<file path="src/rtl/vga_pkg.sv">
// ============================================================================
//  Package : vga_pkg
//  Shared types and helpers for the pixel pipeline: packed RGB colour,
//  pipeline latency, palette depth and grayscale palette initialiser.
//  Revision: 1.0 - initial release
// ============================================================================
`default_nettype none

package vga_pkg;

  typedef struct packed {
    logic [7:0] r;
    logic [7:0] g;
    logic [7:0] b;
  } rgb_t;

  localparam int PIPE_LAT  = 3;
  localparam int PAL_DEPTH = 16;

  // Grayscale ramp: entry i = i*17 per channel, i.e. the nibble repeated.
  function automatic rgb_t gray_init(input logic [3:0] idx);
    rgb_t c;
    c.r = {idx, idx};
    c.g = {idx, idx};
    c.b = {idx, idx};
    return c;
  endfunction

endpackage

`default_nettype wire

</file>
<file path="src/rtl/pixel_pipeline_if.sv">
// ============================================================================
//  Interface : pixel_pipeline_if
//  Palette write/commit bus between the pipeline top and the palette bank.
//  Revision: 1.0 - initial release
// ============================================================================
`default_nettype none

interface pixel_pipeline_if;
  import vga_pkg::*;

  logic       we;
  logic [3:0] idx;
  rgb_t       rgb;
  logic       commit;

  modport master (output we, idx, rgb, commit);
  modport slave  (input  we, idx, rgb, commit);

endinterface

`default_nettype wire

</file>
<file path="src/rtl/pixel_pipeline_palette_bank.sv">
// ============================================================================
//  Module  : palette_bank
//  Double-buffered 16-entry palette. Writes land in the shadow copy; a commit
//  copies every shadow entry into the active copy, which is read async.
//  Revision: 1.0 - initial release
// ============================================================================
`default_nettype none

module palette_bank
  import vga_pkg::*;
(
  input  logic                  clk,
  input  logic                  rst_n,
  pixel_pipeline_if.slave       wr,
  input  logic [3:0]            rd_idx,
  output rgb_t                  rd_rgb
);

  rgb_t active_w [PAL_DEPTH];

  for (genvar gi = 0; gi < PAL_DEPTH; gi++) begin : g_entry
    rgb_t shadow_q;
    rgb_t active_q;

    // One palette slot: commit samples the pre-write shadow, so a write on
    // the commit edge is held back for the following commit.
    always_ff @(posedge clk or negedge rst_n) begin
      if (!rst_n) begin
        shadow_q <= gray_init(4'(gi));
        active_q <= gray_init(4'(gi));
      end else begin
        if (wr.commit) active_q <= shadow_q;
        if (wr.we && (wr.idx == 4'(gi))) shadow_q <= wr.rgb;
      end
    end

    assign active_w[gi] = active_q;
  end

  assign rd_rgb = active_w[rd_idx];

endmodule

`default_nettype wire

</file>
<file path="src/rtl/pixel_pipeline.sv">
// ============================================================================
//  Module  : pixel_pipeline
//  Three-stage VGA pixel path: framebuffer address, palette index capture,
//  palette lookup to RGB, with timing signals delayed to match.
//  Optional: PIXEL_PIPELINE_TEST_PATTERN_EN adds test_en and colour bars.
//  Revision: 1.0 - initial release
// ============================================================================
`default_nettype none

module pixel_pipeline
  import vga_pkg::*;
#(
  parameter int FB_W = 160,
  parameter int FB_H = 120
) (
  input  logic        vgaclk,
  input  logic        reset_b,
  input  logic        hsync_in,
  input  logic        vsync_in,
  input  logic        blank_b_in,
  input  logic [9:0]  x,
  input  logic [9:0]  y,
  output logic [14:0] fb_addr,
  input  logic [3:0]  fb_rdata,
  input  logic        pal_we,
  input  logic [3:0]  pal_idx,
  input  logic [23:0] pal_rgb,
  output logic [7:0]  vga_r,
  output logic [7:0]  vga_g,
  output logic [7:0]  vga_b,
  output logic        hsync,
  output logic        vsync,
  output logic        blank_b,
  output logic        sync_b,
`ifdef PIXEL_PIPELINE_TEST_PATTERN_EN
  input  logic        test_en,
`endif
  output logic [7:0]  frame_cnt
);

  if (FB_W * FB_H > 32768) begin : g_fb_size_check
    $error("pixel_pipeline: framebuffer does not fit a 15-bit address");
  end

  // Stage registers
  logic [14:0] fb_addr_q, fb_addr_d;
  logic        blank1_q, hs1_q, vs1_q;
  logic [3:0]  idx2_q;
  logic        blank2_q, hs2_q, vs2_q;
  rgb_t        rgb_q, rgb_d;
  logic        blank3_q, hs3_q, vs3_q;
  logic        vs_hist_q;
  logic [7:0]  frame_q;
  rgb_t        pal_rd_w;
  logic        w_commit;
  logic [9:0]  w_row, w_col;

`ifdef PIXEL_PIPELINE_TEST_PATTERN_EN
  logic [9:0]  x1_q, x2_q;
  logic [2:0]  w_bar;
`endif

  assign w_row    = y >> 2;
  assign w_col    = x >> 2;
  assign w_commit = vs_hist_q & ~vsync_in;

  // Framebuffer address: constant multiply, zero during blanking
  always_comb begin
    fb_addr_d = '0;
    if (blank_b_in)
      fb_addr_d = 15'(15'(w_row) * 15'(FB_W)) + 15'(w_col);
  end

  pixel_pipeline_if pal_bus ();

  assign pal_bus.we     = pal_we;
  assign pal_bus.idx    = pal_idx;
  assign pal_bus.rgb    = rgb_t'(pal_rgb);
  assign pal_bus.commit = w_commit;

  palette_bank u_palette_bank (
    .clk    (vgaclk),
    .rst_n  (reset_b),
    .wr     (pal_bus),
    .rd_idx (idx2_q),
    .rd_rgb (pal_rd_w)
  );

`ifdef PIXEL_PIPELINE_TEST_PATTERN_EN
  assign w_bar = x2_q[9:7];
`endif

  // Stage-3 colour select: palette (or test bars), forced black when blanked
  always_comb begin
    rgb_d = '0;
    if (blank2_q) begin
      rgb_d = pal_rd_w;
`ifdef PIXEL_PIPELINE_TEST_PATTERN_EN
      if (test_en)
        rgb_d = {{8{w_bar[2]}}, {8{w_bar[1]}}, {8{w_bar[0]}}};
`endif
    end
  end

  // Pipeline stages and delayed timing; syncs idle high, blank idles low
  always_ff @(posedge vgaclk or negedge reset_b) begin
    if (!reset_b) begin
      fb_addr_q <= '0;
      blank1_q  <= 1'b0;
      hs1_q     <= 1'b1;
      vs1_q     <= 1'b1;
      idx2_q    <= '0;
      blank2_q  <= 1'b0;
      hs2_q     <= 1'b1;
      vs2_q     <= 1'b1;
      rgb_q     <= '0;
      blank3_q  <= 1'b0;
      hs3_q     <= 1'b1;
      vs3_q     <= 1'b1;
    end else begin
      fb_addr_q <= fb_addr_d;
      blank1_q  <= blank_b_in;
      hs1_q     <= hsync_in;
      vs1_q     <= vsync_in;
      idx2_q    <= fb_rdata;
      blank2_q  <= blank1_q;
      hs2_q     <= hs1_q;
      vs2_q     <= vs1_q;
      rgb_q     <= rgb_d;
      blank3_q  <= blank2_q;
      hs3_q     <= hs2_q;
      vs3_q     <= vs2_q;
    end
  end

`ifdef PIXEL_PIPELINE_TEST_PATTERN_EN
  // Column carried alongside the pipeline for the bar pattern
  always_ff @(posedge vgaclk or negedge reset_b) begin
    if (!reset_b) begin
      x1_q <= '0;
      x2_q <= '0;
    end else begin
      x1_q <= x;
      x2_q <= x1_q;
    end
  end
`endif

  // Vsync falling-edge detector and frame (commit) counter
  always_ff @(posedge vgaclk or negedge reset_b) begin
    if (!reset_b) begin
      vs_hist_q <= 1'b1;
      frame_q   <= '0;
    end else begin
      vs_hist_q <= vsync_in;
      if (w_commit) frame_q <= frame_q + 8'd1;
    end
  end

  assign fb_addr   = fb_addr_q;
  assign vga_r     = rgb_q.r;
  assign vga_g     = rgb_q.g;
  assign vga_b     = rgb_q.b;
  assign hsync     = hs3_q;
  assign vsync     = vs3_q;
  assign blank_b   = blank3_q;
  assign sync_b    = 1'b0;
  assign frame_cnt = frame_q;

endmodule

`default_nettype wire
</file>
<file path="config.mk">
export PLATFORM = asap7
export DESIGN_NAME = pixel_pipeline
export DESIGN_NICKNAME = d
export VERILOG_FILES = /design/src/rtl/vga_pkg.sv /design/src/rtl/pixel_pipeline_if.sv /design/src/rtl/pixel_pipeline_palette_bank.sv /design/src/rtl/pixel_pipeline.sv
export SDC_FILE = /design/constraint.sdc
export NUM_CORES = 1
export LEC_CHECK = 0
export BUFFER_PORTS_ARGS = -buffer_cell BUFx2_ASAP7_75t_R
export CAP_MARGIN = 20
export CORE_UTILIZATION = 60
export CORNER = TC
export DETAILED_ROUTE_END_ITERATION = 12
export HOLD_SLACK_MARGIN = 6.0
export PLACE_DENSITY = 0.81
export SLEW_MARGIN = 10
export SYNTH_ARGS = -nofsm -noshare
export SYNTH_HDL_FRONTEND = slang
export SYNTH_SLANG_ARGS = --single-unit
export TNS_END_PERCENT = 5
</file>
<file path="constraint.sdc">
# times in ps, capacitances in fF
create_clock -name vgaclk -period 420 [get_ports vgaclk]
set_clock_uncertainty 15 [all_clocks]
set_input_delay 84 -clock vgaclk [delete_from_list [all_inputs] [get_ports vgaclk]]
set_output_delay 84 -clock vgaclk [all_outputs]
set_load 2 [all_outputs]
</file>
==> out/results.md, run 1 <==
| Parameter | This run |
| --- | --- |
| Number of fillers in the final layout | 4415 |
| Data arrival time of the critical path | 429 ps |
| Io pins | 109 |
| Number of standard cells after synthesis | 3552 |
| Post-DR vias/cell | 7.53 |
| Clock sink count | 828 |
| Part of the cycle the worst path needs | 84.9% |
| Final std cell area, no fill | 621 sq um |
| Setup repair after global routing missed its margin | false |
| Peak clock frequency supported by timing | 2800 MHz |
| Antenna Violating Nets Remaining | 0 |
| Startpoint of the worst hold path | pal_rgb[18] |
| Total Nets Final | 4442 |
| Maximum number of pins on one net before global-route repair | 104 |
| Starting density of the core | 60.5% |
| Most used DFF post-synth | DFFASRHQNx1_ASAP7_75t_R |
| Leakage power | 387 nW |
| FF+latch count, synth | 828 |
| Placement Rows | 112 |
| Die height | 32.5 microns |
| Clock-pin slew of the registers on the worst-case setup and hold paths | 21 ps |
| WS Path Type | reg -> reg |
| Commonest non-fill, non-tap cells in the layout | DFFASRHQNx1_ASAP7_75t_R, TIEHIx1_ASAP7_75t_R, AO21x1_ASAP7_75t_R, NOR2x1_ASAP7_75t_R, NAND2x1_ASAP7_75t_R |
| Proportion of layout cells with a drive suffix above 1 | 22.7% |
| Global route overflow | 0 |
| Clk pwr share | 26.7% |
| Total number of yosys warnings | 1 |
| Result of the run | complete, no violations |
| Crit start category | flip-flop |
| DRT Pass-1 Iters | 6 |
| DRC violation count after routing | 0 |
| Area after DPL | 600 sq um |
| Setup total negative slack | 0 ps |
| Length of routed wiring on M2 | 3460 microns |
| Avg Inst Size Synth | 0.157 sq um |
| Final worst setup slack | 63.3 ps |
| Number of clock buffers inserted by TritonCTS | 43 |
| Total core area | 919 sq um |
| Synthesis-to-layout area growth | 11.6% |
| Number of slew-limit violations in the final report | 0 |
| WL M4 | 1710 microns |
| Switch Pwr | 0.00181 W |
| Count of endpoints failing setup in the final report | 0 |
| Sw frac | 29.2% |
| Routed wire length | 11500 microns |
| Port Buffer Count | 103 |
| Hold slack final | 11.5 ps |
| # Post-CTS Setup Buffers | 0 |
| Worst slew margin relative to its limit | 18.5% |
| Dpl ws | 15.9 ps |
| Critical-path maximum fanout | 39 |
| Critical Path Start | idx2_q[1] |
| Register area share after synthesis | 56.4% |
| Post-synthesis instance area | 556 sq um |
| Internal Dissipation | 0.00440 W |
| H-tree lvl count | 2 |
| Overall die area | 0.00105 sq mm |
| Clock insertion delay at the later pin of the skew report | 101 ps |
| Slew of the pin with the lowest slew margin | 261 ps |
| Half-perimeter wire length after placement | 6960 microns |
| M3 Wirelength | 6020 microns |
| Total via count in the routed design | 35346 |
| Global-route wire length before repair | 17600 microns |
| Top routing layer used | M6 |
| Worst VDD drop | 0.00436 V |
| First-iteration detailed-routing DRC count | 1001 |
| Number of endpoints with negative hold slack in the final report | 0 |
| Share of total power in sequential cells | 50.8% |
| Placer's final routability congestion estimate | 0.577 |
| Count of inserted antenna diode cells | 0 |
| Combinational group share of total power | 22.4% |
| Library cells used by synthesis | 37 |
| Endpoint kind of the worst setup timing path | flip-flop |
| WL per Instance | 2.45 microns |
| Horiz. Die Dim | 32.5 microns |
| Maximum clock path buffer count | 3 |
| Power density over cell area | 10000 mW/mm^2 |
| Classification of the worst-slack hold path | in -> reg |
| CTS tree | done |
| Total global-route track usage | 13.1% |
| Number of global-route vias before repair | 31564 |
| Clk Tree Root Cell | BUFx8_ASAP7_75t_R |
| Beginning of the worst register-to-register path | idx2_q[1] |
| Proportion of register bits with asynchronous set or reset after synthesis | 100% |
| Time the worst path needs with I/O delays and setup | 357 ps |
| Max-capacitance violation count | 0 |
| Req. time, crit path | 492 ps |
==> routing by layer <==
metal / vias to the layer above / GRT usage [%]
M2: 20095 / 31.2
M5: 12 / 2.18
M7: - / 0
M4: 229 / 2.51
M3: 2632 / 28.7
M1: 12378 / -
M6: 0 / 0
==> flip-flops by register name, indices dropped and copies added, names as in the netlist <==
name / cells
hs2_q: 1
frame_cnt: 8
vga_r: 8
u_palette_bank.g_entry.shadow_q: 384
vsync: 1
fb_addr: 15
idx2_q: 4
blank1_q: 1
blank2_q: 1
vga_b: 8
hs1_q: 1
u_palette_bank.active_w: 384
vga_g: 8
vs1_q: 1
blank_b: 1
vs2_q: 1
hsync: 1
==> kinds of logic after synthesis <==
family | after synthesis | synth area share [%]
simple gates | 1126 | 17.8
buf+inv | 514 | 5.52
other cells | 2 | 0.0157
flops | 828 | 56.4
compound gates | 1056 | 19.5
xor+xnor | 21 | 0.618
fa+ha+maj | 5 | 0.157
==> final cells by class <==
cell class	instances	area [sq um]	area share, %
clock buffer	71	17.5	2.82
timing repair buffer	229	22.1	3.56
multi-input combinational	2208	212	34.1
clock inverter	7	0.773	0.124
tie	829	36.3	5.84
tap	281	8.19	1.32
inverter	242	10.6	1.71
sequential	828	314	50.5
==> synthesized netlist by cell type, types with 2 or more instances <==
cell                       n  area share [%]
NAND2x1_ASAP7_75t_R      341             5.4
DFFASRHQNx1_ASAP7_75t_R  828              56
BUFx2_ASAP7_75t_R        262             3.4
AND3x1_ASAP7_75t_R        32            0.50
AND2x2_ASAP7_75t_R       272             4.3
OA211x2_ASAP7_75t_R      197             4.1
FAx1_ASAP7_75t_R           3            0.11
MAJx2_ASAP7_75t_R          2           0.047
OR2x2_ASAP7_75t_R          2           0.031
XNOR2x2_ASAP7_75t_R       12            0.35
OR3x1_ASAP7_75t_R         78             1.2
AO21x1_ASAP7_75t_R       411             6.5
XOR2x2_ASAP7_75t_R         4            0.12
OAI21x1_ASAP7_75t_R       28            0.59
XNOR2x1_ASAP7_75t_R        4            0.13
BUFx3_ASAP7_75t_R          8            0.13
INVx1_ASAP7_75t_R        241             1.9
AOI21x1_ASAP7_75t_R      216             4.5
NOR2x1_ASAP7_75t_R       389             6.1
BUFx6f_ASAP7_75t_R         2           0.052
OA21x2_ASAP7_75t_R       199             3.7
AND4x1_ASAP7_75t_R         6            0.11
==> per-stage QoR <==
stage	std cells	total power (W)	utilization, %
after floorplan	4379	0.00434	-
after global placement	4584	0.00455	65.3
after detailed placement	4584	0.00458	65.3
after CTS	4695	0.00621	67.6
after global routing	4695	0.00638	67.6
final	4695	0.00622	67.6
==> worst max-delay path, stage by stage (launching register included) <==
cell and delay (ps):
DFFASRHQNx1_ASAP7_75t_R 77, BUFx10_ASAP7_75t_R 41, BUFx3_ASAP7_75t_R 50, OA211x2_ASAP7_75t_R 46, OR3x1_ASAP7_75t_R 31, OA211x2_ASAP7_75t_R 39
OA21x2_ASAP7_75t_R 24
==> power groups by stage <==
stage / registers (W) / clock network [W] / logic (W)
after global placement: 0.00320 / 0 / 0.00135
after detailed placement: 0.00321 / 0 / 0.00137
after CTS: 0.00316 / 0.00166 / 0.00139
final: 0.00316 / 0.00166 / 0.00140
after floorplan: 0.00316 / 0 / 0.00118
after global routing: 0.00319 / 0.00172 / 0.00147
==> path summary, 6_finish.rpt <==
kind                                                                end  slack (ps)  cells after the start
worst max-delay path                                           vga_b[2]          63                      6
worst min-delay path            u_palette_bank.g_entry[13].shadow_q[18]          12                      2
worst max register to register                                 vga_b[2]          63                      6
worst min register to register                                 blank2_q          31                      1
max in group asynchronous        u_palette_bank.g_entry[10].shadow_q[5]         220                      4
min in group asynchronous                  u_palette_bank.active_w[164]          19                      3
==> timing repair <==
action / 4_1_cts / 5_1_grt
gates resized for setup: 0 / 0
hold endpoints to repair: 41 / 0
hold buffers: 33 / 0
Note: power is estimated with default switching activity, not from simulation.
==> run 2, diff against run 1 <==
--- a/config.mk
+++ b/config.mk
@@ -7,11 +7,11 @@
 export LEC_CHECK = 0
 export BUFFER_PORTS_ARGS = -buffer_cell BUFx2_ASAP7_75t_R
 export CAP_MARGIN = 20
-export CORE_UTILIZATION = 60
+export CORE_UTILIZATION = 56
 export CORNER = TC
 export DETAILED_ROUTE_END_ITERATION = 12
 export HOLD_SLACK_MARGIN = 6.0
-export PLACE_DENSITY = 0.81
+export PLACE_DENSITY = 0.8
 export SLEW_MARGIN = 10
 export SYNTH_ARGS = -nofsm -noshare
 export SYNTH_HDL_FRONTEND = slang
==> constraint.sdc (replaced) <==
# times in ps, capacitances in fF
create_clock -name vgaclk -period 320 [get_ports vgaclk]
set_clock_uncertainty 15 [all_clocks]
set_input_delay 64 -clock vgaclk [delete_from_list [all_inputs] [get_ports vgaclk]]
set_output_delay 64 -clock vgaclk [all_outputs]
set_load 2 [all_outputs]
==> run 2 against run 1 <==
- cell count rose by 2.4%
- register-to-register slack got worse by 80 ps
- global-route usage fell by 0.42 points
- critical path type unchanged
- utilization fell by 3.2 points
- die area rose by 6.7%
- sequential share of layout area fell by 1.1 points
- largest cell class unchanged
- the run now ends with negative setup slack unresolved
- worst hold slack got worse by 0.26 ps
- combinational power rose by 34%
- clock-buffer cell count fell by 2
- sequential cell count did not move
- via count rose by 2.0%
==> out/results.md, run 2 (synthesis results as in run 1) <==
| Parameter | This run |
| --- | --- |
| Starting density of the core | 56.4% |
| GR Util M4 | 2.49% |
| Count of inserted antenna diode cells | 0 |
| Crit start category | flip-flop |
| Classification of the worst-slack hold path | in -> reg |
| Clock-pin slew of the registers on the worst-case setup and hold paths | 19 ps |
| CTS tree | done |
| Synthesis-to-layout area growth | 14.0% |
| Placement Rows | 116 |
| Clock insertion delay at the later pin of the skew report | 105 ps |
| Overall die area | 0.00112 sq mm |
| WL per Instance | 2.47 microns |
| Post-DR vias/cell | 7.50 |
| Number of standard cells in the layout, taps in and fillers out | 4810 |
| Placer's final routability congestion estimate | 0.573 |
| Worst slew margin relative to its limit | 15.5% |
| Result of the run | finished, violations left |
| Max-capacitance violation count | 0 |
| Routing layer with the top usage in global route | M2 |
| WS Path Type | reg -> reg |
| Part of the cycle the worst path needs | 105% |
| Global-route wire length before repair | 18200 microns |
| Total global-route track usage | 12.7% |
| Slew of the pin with the lowest slew margin | 270 ps |
| Number of endpoints with negative hold slack in the final report | 0 |
| Crit-path max cell delay | 67 ps |
| Total Nets Final | 4548 |
| Area after DPL | 610 sq um |
| Cell chain of the critical path | NOR2x1, BUFx10, AND2x2, AOI21x1 |
| Final worst setup slack | -16.8 ps |
| First-iteration detailed-routing DRC count | 1051 |
| M3 track demand over resource in global routing | 27.4% |
| Endpoint kind of the worst setup timing path | flip-flop |
| Antenna Violating Nets Remaining | 0 |
| Placed cells | 4654 |
| Io pins | 109 |
| Design Power | 0.00821 W |
| Port Buffer Count | 103 |
| Critical-path maximum fanout | 93 |
| Req. time, crit path | 380 ps |
| Routed wire length | 11900 microns |
| M2 GRT Util | 30.8% |
| Cell with the largest stage delay on the worst path | DFFASRHQNx1_ASAP7_75t_R |
| Total core area | 986 sq um |
| Horiz. Die Dim | 33.5 microns |
| DRC violation count after routing | 0 |
| Setup total negative slack | -256 ps |
| Count of endpoints failing setup in the final report | 38 |
| Leakage power | 407 nW |
| Number of slew-limit violations in the final report | 0 |
| Number of clock buffers inserted by TritonCTS | 43 |
| Commonest non-fill, non-tap cells in the layout | DFFASRHQNx1_ASAP7_75t_R, TIEHIx1_ASAP7_75t_R, AO21x1_ASAP7_75t_R, NOR2x1_ASAP7_75t_R, NAND2x1_ASAP7_75t_R |
| Clock sink count | 828 |
| Data arrival time of the critical path | 397 ps |
| Die height | 33.5 microns |
| Power density over cell area | 12900 mW/mm^2 |
| Time the worst path needs with I/O delays and setup | 337 ps |
| Half-perimeter wire length after placement | 7320 microns |
| Maximum number of pins on one net before global-route repair | 94 |
| Proportion of layout cells with a drive suffix above 1 | 24.5% |
| Final std cell area, no fill | 634 sq um |
| Violated checks | negative setup slack |
| DRT Pass-1 Iters | 4 |
| Clk Tree Root Cell | BUFx8_ASAP7_75t_R |
| Global route overflow | 0 |
| Worst VDD drop | 0.00745 V |
| H-tree lvl count | 2 |
| Total via count in the routed design | 36058 |
| Setup repair after global routing missed its margin | true |
| Peak clock frequency supported by timing | 2970 MHz |
| Hold slack final | 11.3 ps |
| Number of global-route vias before repair | 32340 |
| Maximum clock path buffer count | 3 |
-- run 2: cell count changes in the layout (fill, tap and decap cells not counted), moves of 4 or more --
cell / change
BUFx10_ASAP7_75t_R: +6
BUFx24_ASAP7_75t_R: +8
BUFx6f_ASAP7_75t_R: +13
BUFx2_ASAP7_75t_R: +44
BUFx3_ASAP7_75t_R: +36
AND2x4_ASAP7_75t_R: +4
AND2x2_ASAP7_75t_R: -4
-- run 2: layout make-up --
| type | count | area [sq um] |
|---|---|---|
| fillers | 4693 | 352 |
| repair buffers | 335 | 34.9 |
| clock inverters | 8 | 1.12 |
| inverters | 242 | 10.6 |
| flip-flops and latches | 828 | 314 |
| tie cells | 829 | 36.3 |
| clock buffers | 69 | 17.1 |
| well taps | 291 | 8.49 |
| multi-input cells | 2208 | 212 |
-- run 2: path summary, 6_finish.rpt --
| path | cells past startpoint | slack (ps) | start | end |
|---|---|---|---|---|
| max reg2reg | 4 | -17 | vs1_q | u_palette_bank.active_w[235] |
| max in group asynchronous | 4 | 142 | reset_b | u_palette_bank.g_entry[11].shadow_q[13] |
| min reg2reg | 1 | 27 | hs1_q | hs2_q |
| min in group asynchronous | 4 | 19 | reset_b | u_palette_bank.active_w[378] |
| min | 3 | 11 | pal_rgb[14] | u_palette_bank.g_entry[3].shadow_q[14] |
| max | 4 | -17 | vs1_q | u_palette_bank.active_w[235] |
-- run 2: layer usage --
| layer | wire, microns | share of wire (%) | vias up |
|---|---|---|---|
| M1 | - | - | 12587 |
| M2 | 3660 | 31 | 20417 |
| M3 | 6200 | 52 | 2845 |
| M4 | 1770 | 15 | 205 |
| M5 | 239 | 2.0 | 4 |
| M6 | 2 | 0.017 | 0 |
| M7 | 0 | 0 | - |
-- run 2: worst max-delay path: cells and delay by family (launching register included) --
| family | cells | cell delay [ps] |
|---|---|---|
| compound gates | 1 | 13 |
| buf+inv | 1 | 39 |
| flops | 1 | 67 |
| simple gates | 2 | 93 |
-- run 2: through the flow --
step,util [%],setup WS (ps)
2_1_floorplan,-,-43.4
3_3_place_gp,61.9,-44.9
3_5_place_dp,61.9,-44.7
4_1_cts,64.3,-3.68
5_1_grt,64.3,-17.4
6_report,64.3,-16.8
-- run 2: report_power, final --
part | leakage (nW) | switching [W] | internal, W | total, W
Sequential | 151 | 0.000489 | 0.00366 | 0.00415
Combinational | 228 | 0.000872 | 0.00101 | 0.00188
Clock | 27.3 | 0.00105 | 0.00112 | 0.00217
Total | 407 | 0.00241 | 0.00580 | 0.00821
-- run 2: repair_timing --
item | 4_1_cts | 5_1_grt
hold buffers | 78 | 0
endpoints found under the hold margin | 519 | 0
gates resized for setup | 2 | 6
setup buffers | 1 | 0
endpoints found under the setup margin | 6 | 51
==> run 3, diff against run 2 <==
--- a/config.mk
+++ b/config.mk
@@ -7,13 +7,13 @@
 export LEC_CHECK = 0
 export BUFFER_PORTS_ARGS = -buffer_cell BUFx2_ASAP7_75t_R
 export CAP_MARGIN = 20
-export CORE_UTILIZATION = 56
+export CORE_UTILIZATION = 60
 export CORNER = TC
 export DETAILED_ROUTE_END_ITERATION = 12
 export HOLD_SLACK_MARGIN = 6.0
-export PLACE_DENSITY = 0.8
+export PLACE_DENSITY = 0.81
 export SLEW_MARGIN = 10
 export SYNTH_ARGS = -nofsm -noshare
 export SYNTH_HDL_FRONTEND = slang
 export SYNTH_SLANG_ARGS = --single-unit
-export TNS_END_PERCENT = 5
+export TNS_END_PERCENT = 30
==> constraint.sdc (replaced) <==
# times in ps, capacitances in fF
create_clock -name vgaclk -period 430 [get_ports vgaclk]
set_clock_uncertainty 15 [all_clocks]
set_input_delay 86 -clock vgaclk [delete_from_list [all_inputs] [get_ports vgaclk]]
set_output_delay 86 -clock vgaclk [all_outputs]
set_load 2 [all_outputs]
==> run 3 against run 2 <==
- the flow now finishes without violations
- worst hold slack better by 4.2 ps
- wire length shrank 3.5%
- sequential power is 26% lower
- largest power group unchanged
- register-to-register slack gained 73 ps
- first-iteration DRC count is 4.4% lower
- global-route usage rose by 0.43 points
- utilization rose by 3.3 points
- sequential share of layout area up 0.97 points
- via count fell by 1.5%
- power fell by 26%
- combinational power is 27% lower
==> out/results.md, run 3 (synthesis results as in run 1) <==
| Parameter | This run |
| --- | --- |
| Result of the run | complete, no violations |
| Clock-pin slew of the registers on the worst-case setup and hold paths | 20 ps |
| Final std cell area, no fill | 622 sq um |
| Max-capacitance violation count | 0 |
| Data arrival time of the critical path | 449 ps |
| Length of routed wiring on M2 | 3510 microns |
| Critical Path Start | idx2_q[0] |
| Post-DR vias/cell | 7.55 |
| Beginning of the worst register-to-register path | idx2_q[0] |
| Startpoint of the worst hold path | pal_rgb[19] |
| Classification of the worst-slack hold path | in -> reg |
| Total global-route track usage | 13.2% |
| Leakage power | 388 nW |
| Maximum clock path buffer count | 3 |
| Crit start category | flip-flop |
| Setup total negative slack | 0 ps |
| DRC violation count after routing | 0 |
| WL per Instance | 2.43 microns |
| Clock insertion delay at the later pin of the skew report | 103 ps |
| Destination of the worst hold path | u_palette_bank.g_entry[7].shadow_q[19] |
| Horiz. Die Dim | 32.5 microns |
| Global-route wire length before repair | 17700 microns |
| Port Buffer Count | 103 |
| # Post-CTS Setup Buffers | 0 |
| Hold Crit Depth | 2 |
| Proportion of layout cells with a drive suffix above 1 | 22.9% |
| Reg2Reg Setup Slack | 56 ps |
| Clock sink count | 828 |
| Internal Dissipation | 0.00428 W |
| Share of total power in sequential cells | 50.8% |
| Sw frac | 29.5% |
| Total via count in the routed design | 35519 |
| Peak clock frequency supported by timing | 2680 MHz |
| Number of endpoints with negative hold slack in the final report | 0 |
| Hold slack final | 15.4 ps |
| Critical-path maximum fanout | 61 |
| Switch Pwr | 0.00179 W |
| Power density over cell area | 9770 mW/mm^2 |
| Number of fillers in the final layout | 4427 |
| Placement Rows | 112 |
| Endpoint kind of the worst setup timing path | flip-flop |
| Count of inserted antenna diode cells | 0 |
| WS Path Type | reg -> reg |
| First-iteration detailed-routing DRC count | 1005 |
| Reg2Reg Depth | 6 |
| Setup repair after global routing missed its margin | false |
| Total core area | 919 sq um |
| Hold buffer count at CTS | 37 |
| Count of endpoints failing setup in the final report | 0 |
| Area after DPL | 601 sq um |
| Total Nets Final | 4453 |
| Io pins | 109 |
| Overall die area | 0.00105 sq mm |
| Global route overflow | 0 |
| Half-perimeter wire length after placement | 7030 microns |
| Die height | 32.5 microns |
| Part of the cycle the worst path needs | 86.9% |
| Antenna Violating Nets Remaining | 0 |
| Placer's final routability congestion estimate | 0.568 |
| Synthesis-to-layout area growth | 11.8% |
| Post-CTS Resized | 0 |
| Area taken by multi-input logic gates | 212 sq um |
| M3 Wirelength | 6000 microns |
| Finished Core Util | 67.7% |
| Worst slew margin relative to its limit | 10.0% |
| Reg area | 314 sq um |
| CTS tree | done |
| Worst R2R End | vga_b[0] |
| Maximum number of pins on one net before global-route repair | 105 |
| Commonest non-fill, non-tap cells in the layout | DFFASRHQNx1_ASAP7_75t_R, TIEHIx1_ASAP7_75t_R, AO21x1_ASAP7_75t_R, NOR2x1_ASAP7_75t_R, NAND2x1_ASAP7_75t_R |
| Number of global-route vias before repair | 31470 |
| Worst VDD drop | 0.00547 V |
| DRT Pass-1 Iters | 4 |
| WL M4 | 1680 microns |
| Req. time, crit path | 505 ps |
| Number of slew-limit violations in the final report | 0 |
| Time the worst path needs with I/O delays and setup | 374 ps |
| Routed wire length | 11400 microns |
| Clk Tree Root Cell | BUFx8_ASAP7_75t_R |
| Combinational group share of total power | 22.5% |
| Top routing layer used | M5 |
| Number of clock buffers inserted by TritonCTS | 44 |
| Slew of the pin with the lowest slew margin | 288 ps |
| H-tree lvl count | 2 |
| Clk pwr share | 26.7% |
| Starting density of the core | 60.5% |
-- run 3: cell count changes in the layout (fill, tap and decap cells not counted), sizes merged --
cell / before / now
BUF: 404 / 302
CKINVDC: 1 / 2
INV: 249 / 254
-- run 3: critical path: stages (launching register included) --
cell	delay, ps
DFFASRHQNx1_ASAP7_75t_R	75
BUFx6f_ASAP7_75t_R	41
BUFx10_ASAP7_75t_R	39
OA211x2_ASAP7_75t_R	58
OR3x1_ASAP7_75t_R	30
OA211x2_ASAP7_75t_R	38
OA21x2_ASAP7_75t_R	26
-- run 3: power by group through the flow --
| stage | Sequential, W | Combinational, W | Clock (W) |
|---|---|---|---|
| after floorplan | 0.00309 | 0.00115 | 0 |
| after CTS | 0.00309 | 0.00136 | 0.00162 |
| after global placement | 0.00312 | 0.00132 | 0 |
| after detailed placement | 0.00313 | 0.00134 | 0 |
| final | 0.00309 | 0.00137 | 0.00162 |
| after global routing | 0.00311 | 0.00144 | 0.00169 |
-- run 3: worst max-delay path by stage --
stage	slack, ps	cells after the start	endpoint
4_1_cts	75	7	vga_b[0]
3_5_place_dp	23	10	fb_addr[13]
6_report	56	6	vga_b[0]
5_1_grt	55	6	vga_b[0]
2_1_floorplan	36	10	fb_addr[13]
3_3_place_gp	27	10	fb_addr[13]
-- run 3: layout make-up --
type                       count  share of cell area [%]
clock buffer                  63                    2.68
tap                          281                    1.32
inverter                     242                    1.71
timing repair buffer         239                    3.68
tie                          829                    5.83
multi-input combinational   2208                    34.0
clock inverter                14                   0.300
sequential                   828                    50.5
-- run 3: per-layer routing --
layer  vias to the layer above  track usage, %
M1                       12398               -
M5                           0            1.95
M6                           0               0
M4                         185            2.44
M3                        2733            28.5
M2                       20203            31.8
M7                           -               0
-- run 3: per-stage QoR --
stage | worst slack, ps | std cells | power (W)
after floorplan | 36.3 | 4379 | 0.00424
after global placement | 27.0 | 4590 | 0.00444
after detailed placement | 22.6 | 4590 | 0.00448
after CTS | 74.8 | 4704 | 0.00607
after global routing | 55.4 | 4704 | 0.00624
final | 56.2 | 4704 | 0.00608
